## config.mk

```make
export PLATFORM = ihp-sg13g2
export DESIGN_NAME = pipe_hazard_ctrl
export DESIGN_NICKNAME = d
export VERILOG_FILES = /design/src/rtl/mips_pipe_pkg.sv /design/src/rtl/pipe_hazard_ctrl_fwd_select.sv /design/src/rtl/pipe_hazard_ctrl.sv
export SDC_FILE = /design/constraint.sdc
export NUM_CORES = 1
export LEC_CHECK = 0
export BUFFER_PORTS_ARGS = -buffer_cell sg13g2_buf_2
export CAP_MARGIN = 10
export CORE_AREA = 18 18 81 84
export DETAILED_ROUTE_END_ITERATION = 8
export DIE_AREA = 0 0 99 102
export GPL_TIMING_DRIVEN = 0
export PLACE_DENSITY = 0.81
export SLEW_MARGIN = 25
export SYNTH_ARGS = -nofsm -noshare
export SYNTH_HDL_FRONTEND = slang
export SYNTH_SLANG_ARGS = --single-unit
```

## constraint.sdc

```tcl
create_clock -name clk -period 1.1 [get_ports clk]
set_input_delay 0.22 -clock clk [delete_from_list [all_inputs] [get_ports clk]]
set_output_delay 0.22 -clock clk [all_outputs]
set_load 0.01 [all_outputs]
```

## src/rtl/mips_pipe_pkg.sv

```systemverilog
// Shared types and constants for the MIPS pipeline hazard controller.
package mips_pipe_pkg;

  localparam int unsigned FWD_W  = 2;
  localparam int unsigned CNT_W  = 4;
  localparam int unsigned PERF_W = 32;

  typedef enum logic [FWD_W-1:0] {
    FWD_NONE = 2'b00,
    FWD_WB   = 2'b01,
    FWD_MEM  = 2'b10
  } fwd_sel_t;

  typedef enum logic [1:0] {
    RUN      = 2'b00,
    LU_STALL = 2'b01,
    MEM_WAIT = 2'b10
  } haz_state_t;

  // Saturating increment for the performance counters.
  function automatic logic [PERF_W-1:0] sat_inc(input logic [PERF_W-1:0] v);
    return (&v) ? v : v + PERF_W'(1);
  endfunction

endpackage

```

## src/rtl/pipe_hazard_ctrl_fwd_select.sv

```systemverilog
// Per-operand forward select: the MEM-stage result beats the WB-stage result.
module fwd_select
  import mips_pipe_pkg::*;
#(
  parameter int unsigned REG_AW = 5
) (
  input  logic [REG_AW-1:0] src_i,
  input  logic              mem_regwrite_i,
  input  logic [REG_AW-1:0] mem_rd_i,
  input  logic              wb_regwrite_i,
  input  logic [REG_AW-1:0] wb_rd_i,
  output fwd_sel_t          sel_o
);

  // Register 0 is never forwarded since it always reads as zero.
  always_comb begin
    sel_o = FWD_NONE;
    if (mem_regwrite_i && (mem_rd_i != '0) && (mem_rd_i == src_i)) begin
      sel_o = FWD_MEM;
    end else if (wb_regwrite_i && (wb_rd_i != '0) && (wb_rd_i == src_i)) begin
      sel_o = FWD_WB;
    end
  end

endmodule

```

## src/rtl/pipe_hazard_ctrl.sv

```systemverilog
// Hazard controller for the 5-stage MIPS pipeline: forwarding, load-use
// stalls, memory-wait freezes and branch flushes.
// Optional feature macro: HAZARD_PERF_EN builds the stall/flush counters.
module pipe_hazard_ctrl
  import mips_pipe_pkg::*;
#(
  parameter int unsigned NUM_SRC      = 2,
  parameter int unsigned REG_AW       = 5,
  parameter int unsigned LOAD_LATENCY = 1,
  parameter int unsigned FLUSH_DEPTH  = 2
) (
  input  logic                      clk,
  input  logic                      rst,
  input  logic                      id_valid,
  input  logic [NUM_SRC*REG_AW-1:0] id_src,
  input  logic [NUM_SRC-1:0]        id_src_used,
  input  logic [NUM_SRC*REG_AW-1:0] ex_src,
  input  logic                      ex_memread,
  input  logic [REG_AW-1:0]         ex_rd,
  input  logic                      mem_regwrite,
  input  logic [REG_AW-1:0]         mem_rd,
  input  logic                      wb_regwrite,
  input  logic [REG_AW-1:0]         wb_rd,
  input  logic                      mem_req,
  input  logic                      mem_ack,
  input  logic                      branch_taken,
  output logic                      pc_write,
  output logic                      ifid_write,
  output logic                      idex_bubble,
  output logic                      freeze,
  output logic [FLUSH_DEPTH-1:0]    flush,
  output logic [FWD_W*NUM_SRC-1:0]  fwd_sel,
  output logic [PERF_W-1:0]         stall_cycles,
  output logic [PERF_W-1:0]         flush_events
);

  haz_state_t       state_q, state_d;
  logic [CNT_W-1:0] cnt_q, cnt_d;
  logic             src_hit;
  logic             load_use;

  // One forward selector per EX-stage source operand.
  for (genvar g = 0; g < NUM_SRC; g++) begin : g_fwd
    fwd_sel_t sel;
    fwd_select #(.REG_AW(REG_AW)) u_fwd_select (
      .src_i          (ex_src[g*REG_AW +: REG_AW]),
      .mem_regwrite_i (mem_regwrite),
      .mem_rd_i       (mem_rd),
      .wb_regwrite_i  (wb_regwrite),
      .wb_rd_i        (wb_rd),
      .sel_o          (sel)
    );
    assign fwd_sel[g*FWD_W +: FWD_W] = sel;
  end

  // Any used ID operand that matches the load destination in EX.
  always_comb begin
    src_hit = 1'b0;
    for (int unsigned i = 0; i < NUM_SRC; i++) begin
      if (id_src_used[i] && (id_src[i*REG_AW +: REG_AW] == ex_rd)) begin
        src_hit = 1'b1;
      end
    end
  end

  assign load_use = id_valid && ex_memread && (ex_rd != '0) && src_hit;

  // State and stall-counter registers.
  always_ff @(posedge clk or posedge rst) begin
    if (rst) begin
      state_q <= RUN;
      cnt_q   <= '0;
    end else begin
      state_q <= state_d;
      cnt_q   <= cnt_d;
    end
  end

  // Next state and hazard outputs; memory freeze outranks branch, branch outranks load-use.
  always_comb begin
    state_d     = state_q;
    cnt_d       = cnt_q;
    pc_write    = 1'b1;
    ifid_write  = 1'b1;
    idex_bubble = 1'b0;
    freeze      = 1'b0;
    flush       = '0;
    unique case (state_q)
      RUN: begin
        if (mem_req && !mem_ack) begin
          freeze     = 1'b1;
          pc_write   = 1'b0;
          ifid_write = 1'b0;
          state_d    = MEM_WAIT;
        end else if (branch_taken) begin
          flush = '1;
        end else if (load_use) begin
          pc_write    = 1'b0;
          ifid_write  = 1'b0;
          idex_bubble = 1'b1;
          if (LOAD_LATENCY > 1) begin
            state_d = LU_STALL;
            cnt_d   = CNT_W'(LOAD_LATENCY - 1);
          end
        end
      end
      LU_STALL: begin
        if (branch_taken) begin
          flush   = '1;
          state_d = RUN;
          cnt_d   = '0;
        end else begin
          pc_write    = 1'b0;
          ifid_write  = 1'b0;
          idex_bubble = 1'b1;
          cnt_d       = cnt_q - CNT_W'(1);
          if (cnt_q == CNT_W'(1)) begin
            state_d = RUN;
          end
        end
      end
      MEM_WAIT: begin
        freeze     = 1'b1;
        pc_write   = 1'b0;
        ifid_write = 1'b0;
        if (mem_ack) begin
          state_d = RUN;
        end
      end
      default: begin
        state_d = RUN;
        cnt_d   = '0;
      end
    endcase
  end

`ifdef HAZARD_PERF_EN
  logic [PERF_W-1:0] stall_cnt_q, flush_cnt_q;

  // Saturating counts of PC-hold cycles and flush cycles.
  always_ff @(posedge clk or posedge rst) begin
    if (rst) begin
      stall_cnt_q <= '0;
      flush_cnt_q <= '0;
    end else begin
      if (!pc_write) stall_cnt_q <= sat_inc(stall_cnt_q);
      if (|flush)    flush_cnt_q <= sat_inc(flush_cnt_q);
    end
  end

  assign stall_cycles = stall_cnt_q;
  assign flush_events = flush_cnt_q;
`else
  assign stall_cycles = '0;
  assign flush_events = '0;
`endif

endmodule

```

Yosys cells after proc, flatten, opt, wreduce, memory -nomap -nowiden
Cells that the tools add are included.

storage, ports and cells
  flip-flop bits (word level) = 6
  input bits = 46
  output and inout bits = 74
  word-level logic and storage cells = 62

operators by class
  $add $sub $neg = 1
  equality and inequality tests = 12
  mux-type cells = 28
  reductions and logical operators = 19

operators with widths
  kind                   count
  $eq A5 B5 Y1           6
  $mux W2                8
  $reduce_bool A5 Y1     3
  $mux W1                13
  $logic_and A1 B1 Y1    12
  $pmux W4 S2            1
  $pmux W2 S3            1
  $eq A4 B1 Y1 const B   1
  $mux W4                1
  $ne A2 B2 Y1 const B   2
  $pmux W1 S2            2
  $pmux W2 S2            1
  $sub A4 B1 Y4 const B  1
  $ne A3 B3 Y1 const B   1
  $pmux W1 S3            1
  $reduce_and A3 Y1      1
  $eq A2 B1 Y1 const B   1
  $eq A2 B2 Y1 const B   1
  $logic_not A2 Y1       1
  $reduce_or A2 Y1       1
  $logic_not A1 Y1       1

Longest topological paths before layout
Gate-level depths: netlist (run 1).

  word-level depth = 9
  depth in mapped cells = 6
  depth with buffers taken out = 5

Hierarchy
A second synthesis (run 1) with hierarchy kept.

second synthesis, totals
  cell total of the unflattened synthesis = 135
  area total of the unflattened synthesis = 1,368.1 µm²

by module, submodules not included
  module            instances  cells each  area an instance (µm²)
  pipe_hazard_ctrl  1          95          852.8
  fwd_select        2          20          257.6

Worst setup path before layout (run 1)
Ideal clock, no wire load.

  kind = input port to output port
  start = input ex_rd[1]
  end = output pc_write
  data arrival time = 0.861 ns
  setup slack = 0.019 ns
  stages on the path = 6
  cell sequence = xor2_1 > nor4_1 > nand3_1 > a21o_1 > nor2b_1 > buf_1

between the ends
  longest elaborated chain between the ends = 9
  elaborated cells between the ends (all ways) = 13

ends and longest elaborated chain
  what                     RTL line                text
  start, declared          pipe_hazard_ctrl.sv:19  input logic [REG_AW-1:0] ex_rd,
  $eq A5 B5 Y1             pipe_hazard_ctrl.sv:60  if (id_src_used[i] && (id_src[i*REG_AW +: REG_AW] == ex_rd)) begin
  $logic_and A1 B1 Y1      pipe_hazard_ctrl.sv:60
  $mux W1 (2 in series)    pipe_hazard_ctrl.sv:60
  $logic_and A1 B1 Y1 *    pipe_hazard_ctrl.sv:66  assign load_use = id_valid && ex_memread && (ex_rd != '0) && src_hit;
  $mux W1 * (3 in series)  n/a
  $pmux W1 S3 *            n/a
  end, declared            pipe_hazard_ctrl.sv:27  output logic pc_write,

Every way passes the cells marked *; elsewhere a longest branch is shown, timed or not.

Worst setup path in the final report (run 1)
  start = input id_src[3]
  end = output pc_write

between the ends
  longest elaborated chain between the ends = 9

ends and longest elaborated chain
  what                   RTL line                text
  start, declared        pipe_hazard_ctrl.sv:15  input logic [NUM_SRC*REG_AW-1:0] id_src,
  $eq A5 B5 Y1           pipe_hazard_ctrl.sv:60
  $logic_and A1 B1 Y1    pipe_hazard_ctrl.sv:60
  $mux W1 (2 in series)  pipe_hazard_ctrl.sv:60
  $logic_and A1 B1 Y1    pipe_hazard_ctrl.sv:66
  $mux W1                pipe_hazard_ctrl.sv:97  end else if (load_use) begin
  $mux W1                pipe_hazard_ctrl.sv:95  end else if (branch_taken) begin
  $mux W1                pipe_hazard_ctrl.sv:90  if (mem_req && !mem_ack) begin
  $pmux W1 S3            pipe_hazard_ctrl.sv:88  unique case (state_q)

Every way passes these cells.

==> results of run 1 <==
[cell type report]
class                   instances  area [µm²]
fillers                       234        1480
multi-input cells              56         777
repair buffers                 60         742
plain buffers                  66         479
tie cells                      64         464
flip-flops and latches          1        49.0
inverters                       3        16.3
[per-layer routing]
layer / part of all wire / routed length (µm) / vias to the layer above
Metal1: - / - / 527
Metal2: 0.54 / 2810 / 373
Metal3: 0.44 / 2250 / 18
Metal4: 0.018 / 94 / 0
Metal5: 0 / 0 / -
[kinds of logic (layout without fill, tap and decap cells)]
| kind of cell | Yosys count | in the layout | synth area share |
|---|---|---|---|
| and+or+nand+nor | 22 | 22 | 0.182 |
| xor gates and xnor gates | 30 | 30 | 0.346 |
| AOI/OAI and AO/OA | 4 | 4 | 0.0346 |
| other | 1 | 64 | 0.00576 |
| DFF | 1 | 1 | 0.0389 |
| buffers and inverters | 69 | 129 | 0.393 |
[power by group through the flow]
stage / sequential [mW] / combinational, mW / clock [mW]
2_1_floorplan: 0.0523 / 0.156 / 0
3_3_place_gp: 0.0524 / 0.245 / 0
3_5_place_dp: 0.0524 / 0.249 / 0
4_1_cts: 0.0524 / 0.283 / 0
5_1_grt: 0.0526 / 0.349 / 0
[worst max-delay path, delay by kind of cell]
| kind | cells | cell delay, ns |
|---|---|---|
| simple gates | 3 | 0.35 |
| buf+inv | 3 | 0.20 |
| compound gates | 1 | 0.13 |
| xor+xnor | 1 | 0.11 |
[per-stage QoR]
step | std cells | total power [mW]
after floorplan | 190 | 0.208
after global placement | 245 | 0.298
after detailed placement | 245 | 0.302
after CTS | 249 | 0.335
after global routing | 250 | 0.401
final | 250 | 0.371
[how the worst min path moves through the flow]
| stage | slack, ns | endpoint | depth (start not counted) |
|---|---|---|---|
| after floorplan | 0.28 | state_q[1]$_DFFE_PP0P_ | 1 |
| after global placement | 0.29 | state_q[1]$_DFFE_PP0P_ | 2 |
| after detailed placement | 0.30 | state_q[1]$_DFFE_PP0P_ | 2 |
| after CTS | 0.30 | state_q[1]$_DFFE_PP0P_ | 2 |
| after global routing | 0.31 | state_q[1]$_DFFE_PP0P_ | 2 |
| final | 0.30 | state_q[1]$_DFFE_PP0P_ | 2 |
[cell usage in the layout, fill, tap and decap left out]
cell and count:
tielo 64, buf_16 4, nor2b_2 1, nand2b_1 1
a21o_1 2, or4_1 4, o21ai_1 2, nor4_2 6
nand4_1 1, nor4_1 1, buf_2 49, dfrbpq_1 1
xnor2_1 8, xor2_1 22, buf_1 69, inv_1 3
nand3_1 4, nor2_1 4, buf_8 4
[repair_timing]
| action | CTS | global route |
|---|---|---|
| pin swaps | 16 | 7 |
| setup buffers | 4 | 1 |
| resized for setup | 15 | 5 |
| cloned | 0 | 0 |
| setup endpoints to repair | 5 | 7 |
==> results_dict.tcl, run 1 <==
set metrics [dict create \
    dr.pass1.iters 4 \
    rsz0062_at_grt "yes" \
    worstPathMaxFanout 2 \
    design_area_um2 2530 \
    largest_register "state_q" \
    p_sw_frac 0.411 \
    path_clk_slew_ns 0 \
    irDropWorstVdd_mv 1.07 \
    yosysTopAreaCellShare 0.380 \
    place_area_um2 2220 \
    synth_area_leaders "buf_1 38%, xor2_1 25%, xnor2_1 9.2%" \
    crit_path_top_delay_cell "nor4_2" \
    pwr_density_cell_nw_per_um2 147 \
    nWellTaps 0 \
    reg.largest.list "state_q (1)" \
    comb_power_share 0.858 \
    drt_wl_total_um 5150 \
    worstMarginPinSlew_ns 0.191 \
    whs_ns 0.296 \
    die_w_um 99 \
    drive_gt1_frac 0.256 \
    p_leak_nw 107 \
    fin_crit_ns 1.23 \
    antennaDiodeCount 0 \
    vias 918 \
    initial_core_util 0.314 \
    routed_via_density 3.67 \
    worstHoldStart "state_q[1]$_DFFE_PP0P_" \
    fmaxAchievable_ghz 0.816 \
    synth_common_cells "66 x buf_1, 22 x xor2_1, 8 x xnor2_1" \
    finalMaxSlewViolations 0 \
    synth-main-ff-cell "dfrbpq_1" \
    grt_first_pass_wirelength_um 7140 \
    r2r_start "state_q[1]$_DFFE_PP0P_" \
    synthCells 127 \
    grtUsagemetal2 0.171 \
    final_util 0.630 \
    min_path_type "register to register" \
    internal_power_mw 0.218 \
    syn_to_final_growth_pct 101 \
    pre_cts_ws_ns -0.205 \
    synth_area_um2 1260 \
    use_metal4 0 \
    slowest_delay_ns 0.16 \
    gr-total-overflow 0 \
    grt_antenna_before_repair 0 \
    worstPathCellList "buf_16, xor2_1, nor4_2, nand3_1, a21o_1, nor2b_2, buf_1, buf_2" \
    drv_cap 0 \
    metal3_usage 0.0962 \
    grt_max_degree 5 \
    seq_area_frac_synth 0.0389 \
    clk_latency_ns 0 \
    port-buffer-count 55 \
    failed_checks "negative setup slack" \
    worstRegToRegCells 2 \
    switchingPower_mw 0.152 \
    ant_nets 0 \
    cp.arrival_ns 1.01 \
    io_pins 120 \
    crit_path_start "id_src[3]" \
    ys_ff_latch 1 \
    crit_type "primary input to output port" \
    fin_ws_ns -0.126 \
    seq_power_share 0.142 \
    seq-power_mw 0.0525 \
    largest_reg_flops 1 \
    ys_types 15 \
    slew_headroom 0.924 \
    synth.most_common_cell "buf_1" \
    finalSetupViolCount 7 \
    worstPathRequired_ns 0.88 \
    dp_hpwl_um 4420 \
    drv_fanout 0 \
    rows 17 \
    wl_per_cell_um 20.6 \
    endpoint_kind "output port" \
    skew_ns 0 \
    power.group.top "combinational logic" \
    status "finished, violations left" \
    place_congestion 0.577 \
    final.setup.tns_ns -0.542 \
    grt_usage 0.0650 \
    rrSetupSlack_ns 0.72 \
    cts_hold_buf 0 \
    busiest_layer "Metal2" \
    hold_viol 0 \
    fp.coreArea_um2 4010 \
    fin_crit_sh 1.11 \
    nets 298 \
    synth.largest_area_cell "buf_1" \
    syn_area_per_cell_um2 9.91 \
    powerComb_mw 0.318 \
    die-area_um2 10100 \
    crit_path_start_kind "primary input" \
    regToRegEndpoint "state_q[1]$_DFFE_PP0P_" \
    drc 0 \
    dieHeight_um 102 \
    critPathCapture "pc_write" \
    ys.warnings.count 1 \
    grt_pass1_vias 893 \
    drtIter0Drc 27 \
]
Note: power is estimated with default switching activity, not from simulation.
==> inputs of run 2 (changes only) <==
==> constraint.sdc (replaced) <==
create_clock -name clk -period 1.5 [get_ports clk]
set_input_delay 0.3 -clock clk [delete_from_list [all_inputs] [get_ports clk]]
set_output_delay 0.3 -clock clk [all_outputs]
set_load 0.01 [all_outputs]
==> results_dict.tcl, run 2 (synthesized netlist as in run 1, its figures left out) <==
set metrics [dict create \
    gr-total-overflow 0 \
    postCtsSetupRepairBufs 0 \
    design_area_um2 2230 \
    antennaDiodeCount 0 \
    worstRegToRegCells 2 \
    dp_hpwl_um 4420 \
    grt_antenna_before_repair 0 \
    dr.pass1.iters 4 \
    cp_num_cells 8 \
    hold_viol 0 \
    drt_wl_total_um 4540 \
    cts.repair.resized 0 \
    regToRegEndpoint "state_q[1]$_DFFE_PP0P_" \
    cts_hold_buf 0 \
    fin_crit_ns 1.42 \
    internal_power_mw 0.133 \
    crit_top_cell "buf_2" \
    min_to "state_q[1]$_DFFE_PP0P_" \
    fmaxAchievable_ghz 0.704 \
    slowest_delay_ns 0.17 \
    comb_power_share 0.835 \
    port-buffer-count 55 \
    irDropWorstVdd_mv 0.763 \
    die_w_um 99 \
    path_clk_slew_ns 0 \
    nets 293 \
    worstPathMaxFanout 3 \
    p_leak_nw 117 \
    slew_headroom 0.925 \
    cp.arrival_ns 1.12 \
    largest_register "state_q" \
    rows 17 \
    fin_ws_ns 0.0799 \
    final.setup.tns_ns 0 \
    routed_via_density 3.31 \
    grt_first_pass_wirelength_um 6470 \
    r2r_start "state_q[1]$_DFFE_PP0P_" \
    pwr_density_cell_nw_per_um2 105 \
    io_pins 120 \
    grt_usage 0.0575 \
    syn_to_final_growth_pct 76.8 \
    dieHeight_um 102 \
    crit_path_top_delay_cell "nor4_2" \
    drc 0 \
    die-area_um2 10100 \
    rsz0062_at_grt "no" \
    fin_crit_sh 0.947 \
    p_sw_frac 0.430 \
    worstPathCellList "buf_2, xor2_1, nor4_2, nand3_1, a21o_1, nor2b_1, buf_1, buf_2" \
    finalSetupViolCount 0 \
    grt_pass1_vias 857 \
    worstPathRequired_ns 1.20 \
    endpoint_kind "output port" \
    place_congestion 0.577 \
    dpl.cell_count 245 \
    drv_fanout 0 \
    power.group.top "combinational logic" \
    fp.coreArea_um2 4010 \
    crit_path_start_kind "primary input" \
    drv_cap 0 \
    critPathBufInv 3 \
    final_cells 245 \
    largest_reg_flops 1 \
    power_mw 0.234 \
    ant_nets 0 \
    hold_depth 2 \
    layout_commonest_cell "buf_1" \
    vias 810 \
    worstMarginPinSlew_ns 0.187 \
    nWellTaps 0 \
    wl_per_cell_um 18.5 \
    grt_max_degree 5 \
    switchingPower_mw 0.101 \
    clk_latency_ns 0 \
    crit_type "primary input to output port" \
    crit_family "simple AND/OR/NAND/NOR gates" \
    seq-power_mw 0.0384 \
    drtIter0Drc 26 \
    pre_cts_ws_ns 0.0352 \
    drive_gt1_frac 0.229 \
    worstHoldStart "state_q[1]$_DFFE_PP0P_" \
    initial_core_util 0.314 \
    reg.largest.list "state_q (1)" \
    final_util 0.555 \
    seq_power_share 0.164 \
    skew_ns 0 \
    status "complete, no violations" \
    place_area_um2 2220 \
    min_path_type "register to register" \
    powerComb_mw 0.195 \
    rrSetupSlack_ns 1.13 \
    finalMaxSlewViolations 0 \
    whs_ns 0.294 \
    mostFrequentLayoutCells "66 x buf_1, 64 x tielo, 55 x buf_2" \
]
[run 2: changes by cell type in the layout (fill, tap and decap cells not counted), sizes merged]
cell | previous run | this run
buf | 126 | 121
[run 2: how the worst max path moves through the flow]
stage,startpoint,end,slack (ns)
after floorplan,ex_rd[1],pc_write,0.26
after global placement,ex_rd[1],pc_write,0.08
after detailed placement,ex_rd[1],pc_write,0.04
after CTS,ex_rd[1],pc_write,0.03
after global routing,ex_rd[1],pc_write,0.02
final,ex_rd[1],pc_write,0.08
[run 2: worst reg2reg max path: cells and delay by family (launching register included)]
family,cells,stage delay [ns]
and+or+nand+nor,2,0.10
DFF,1,0.16
[run 2: layout make-up]
cell class	instances	area [µm²]
tie cells	64	464
plain buffers	66	479
multi-input cells	56	719
repair buffers	55	499
flip-flops and latches	1	49.0
fillers	259	1780
inverters	3	16.3
[run 2: per-layer routing]
metal   up-vias  global-route usage  wire [µm]
Metal1      516                   -          -
Metal2      294               0.141       2470
Metal3        0              0.0933       2070
Metal4        0                   0          0
Metal5        -                   0          0
[run 2: power by group through the flow]
stage	combinational [mW]	clock [mW]	sequential [mW]
after floorplan	0.114	0	0.0384
after global placement	0.180	0	0.0384
after detailed placement	0.183	0	0.0384
after CTS	0.183	0	0.0384
after global routing	0.218	0	0.0386
==> inputs of run 3 (changes only) <==
==> constraint.sdc (replaced) <==
create_clock -name clk -period 1.6 [get_ports clk]
set_input_delay 0.32 -clock clk [delete_from_list [all_inputs] [get_ports clk]]
set_output_delay 0.32 -clock clk [all_outputs]
set_load 0.01 [all_outputs]
==> results_dict.tcl, run 3 (synthesized netlist as in run 1, its figures left out) <==
set metrics [dict create \
    wl_per_cell_um 18.5 \
    gr-total-overflow 0 \
    fp.coreArea_um2 4010 \
    p_sw_frac 0.428 \
    grt_antenna_before_repair 0 \
    r2r_start "state_q[1]$_DFFE_PP0P_" \
    slew_headroom 0.925 \
    cts.repair.resized 0 \
    seq-power_mw 0.0360 \
    finalSetupViolCount 0 \
    crit_type "primary input to output port" \
    hold_depth 2 \
    drv_cap 0 \
    crit_family "simple AND/OR/NAND/NOR gates" \
    critPathBufInv 3 \
    crit_path_start_kind "primary input" \
    powerComb_mw 0.182 \
    drt_wl_total_um 4530 \
    antennaDiodeCount 0 \
    worstHoldStart "state_q[1]$_DFFE_PP0P_" \
    worstPathCellList "buf_2, xor2_1, nor4_1, nand3_1, a21o_1, nor2b_1, buf_1, buf_2" \
    pre_cts_ws_ns 0.0952 \
    pwr_density_cell_nw_per_um2 98.4 \
    grt_max_degree 5 \
    nets 293 \
    drv_fanout 0 \
    die-area_um2 10100 \
    syn_to_final_growth_pct 75.9 \
    postCtsSetupRepairBufs 0 \
    worstPathRequired_ns 1.28 \
    drc 0 \
    p_leak_nw 118 \
    rrSetupSlack_ns 1.23 \
    worstMarginPinSlew_ns 0.189 \
    mostFrequentLayoutCells "66 x buf_1, 64 x tielo, 55 x buf_2" \
    status "complete, no violations" \
    skew_ns 0 \
    min_path_type "register to register" \
    worstPathMaxFanout 3 \
    vias 805 \
    drtIter0Drc 26 \
    layout_commonest_cell "buf_1" \
    io_pins 120 \
    slowest_delay_ns 0.21 \
    dieHeight_um 102 \
    largest_register "state_q" \
    multi_input_area_um2 708 \
    fillers 260 \
    fmaxAchievable_ghz 0.660 \
    rows 17 \
    dp_hpwl_um 4420 \
    hold_viol 0 \
    routed_via_density 3.29 \
    reg.largest.list "state_q (1)" \
    place_congestion 0.577 \
    crit_path_start "ex_rd[1]" \
    path_clk_slew_ns 0 \
    initial_core_util 0.314 \
    register_area_um2 49.0 \
    dr.pass1.iters 4 \
    fin_crit_sh 0.947 \
    port-buffer-count 55 \
    cts_hold_buf 0 \
    regToRegEndpoint "state_q[1]$_DFFE_PP0P_" \
    drive_gt1_frac 0.224 \
    cp_num_cells 8 \
    die_w_um 99 \
    internal_power_mw 0.125 \
    crit_path_top_delay_cell "nor4_1" \
    comb_power_share 0.834 \
    rsz0062_at_grt "no" \
    grt_pass1_vias 857 \
    grt_usage 0.0575 \
    finalMaxSlewViolations 0 \
    crit_top_cell "buf_2" \
    worstRegToRegCells 2 \
    whs_ns 0.294 \
    critPathCapture "pc_write" \
    largest_reg_flops 1 \
    irDropWorstVdd_mv 0.715 \
    seq_power_share 0.165 \
    nWellTaps 0 \
    ant_nets 0 \
    switchingPower_mw 0.0934 \
    grt_first_pass_wirelength_um 6470 \
    cp.arrival_ns 1.19 \
    endpoint_kind "output port" \
    clk_latency_ns 0 \
    fin_crit_ns 1.51 \
    final.setup.tns_ns 0 \
    fin_ws_ns 0.0854 \
    power.group.top "combinational logic" \
]
run 3: cell count changes in the layout (fill, tap and decap cells not counted):
cell / before / now
nor4_1: 6 / 7
nor4_2: 1 / 0
run 3: how the worst min path moves through the flow:
| stage | slack [ns] | end |
|---|---|---|
| after global placement | 0.29 | state_q[1]$_DFFE_PP0P_ |
| after CTS | 0.30 | state_q[1]$_DFFE_PP0P_ |
| after detailed placement | 0.30 | state_q[1]$_DFFE_PP0P_ |
| after global routing | 0.31 | state_q[1]$_DFFE_PP0P_ |
| final | 0.29 | state_q[1]$_DFFE_PP0P_ |
| after floorplan | 0.28 | state_q[1]$_DFFE_PP0P_ |
run 3: power by group through the flow:
stage	clock network [mW]	logic, mW	registers [mW]
floorplan	0	0.107	0.0360
global placement	0	0.169	0.0360
detailed placement	0	0.171	0.0360
CTS	0	0.172	0.0360
global route	0	0.203	0.0361
run 3: routing by layer:
layer | up-vias | wire length [µm] | GRT usage
Metal1 | 516 | - | -
Metal2 | 289 | 2460 | 0.141
Metal3 | 0 | 2070 | 0.0933
Metal4 | 0 | 0 | 0
Metal5 | - | 0 | 0
run 3: cell type report:
cell class                      instances  area share
Buffer                                 66       0.216
Inverter                                3     0.00737
Multi-Input combinational cell         56       0.319
Sequential cell                         1      0.0221
Tie cell                               64       0.210
Timing Repair Buffer                   55       0.225
run 3: tightest hold or removal path: cells and delay by family, from the launching register on:
family           cells  cell delay [ns]
DFF                  1             0.16
and+or+nand+nor      2             0.10
run 3: stage by stage:
step	power (mW)	utilization	std cells	area [µm²]
after floorplan	0.143	-	190	1720
after global placement	0.205	0.552	245	2220
after detailed placement	0.207	0.552	245	2220
after CTS	0.208	0.552	245	2220
after global routing	0.239	0.552	245	2220
final	0.218	0.552	245	2220
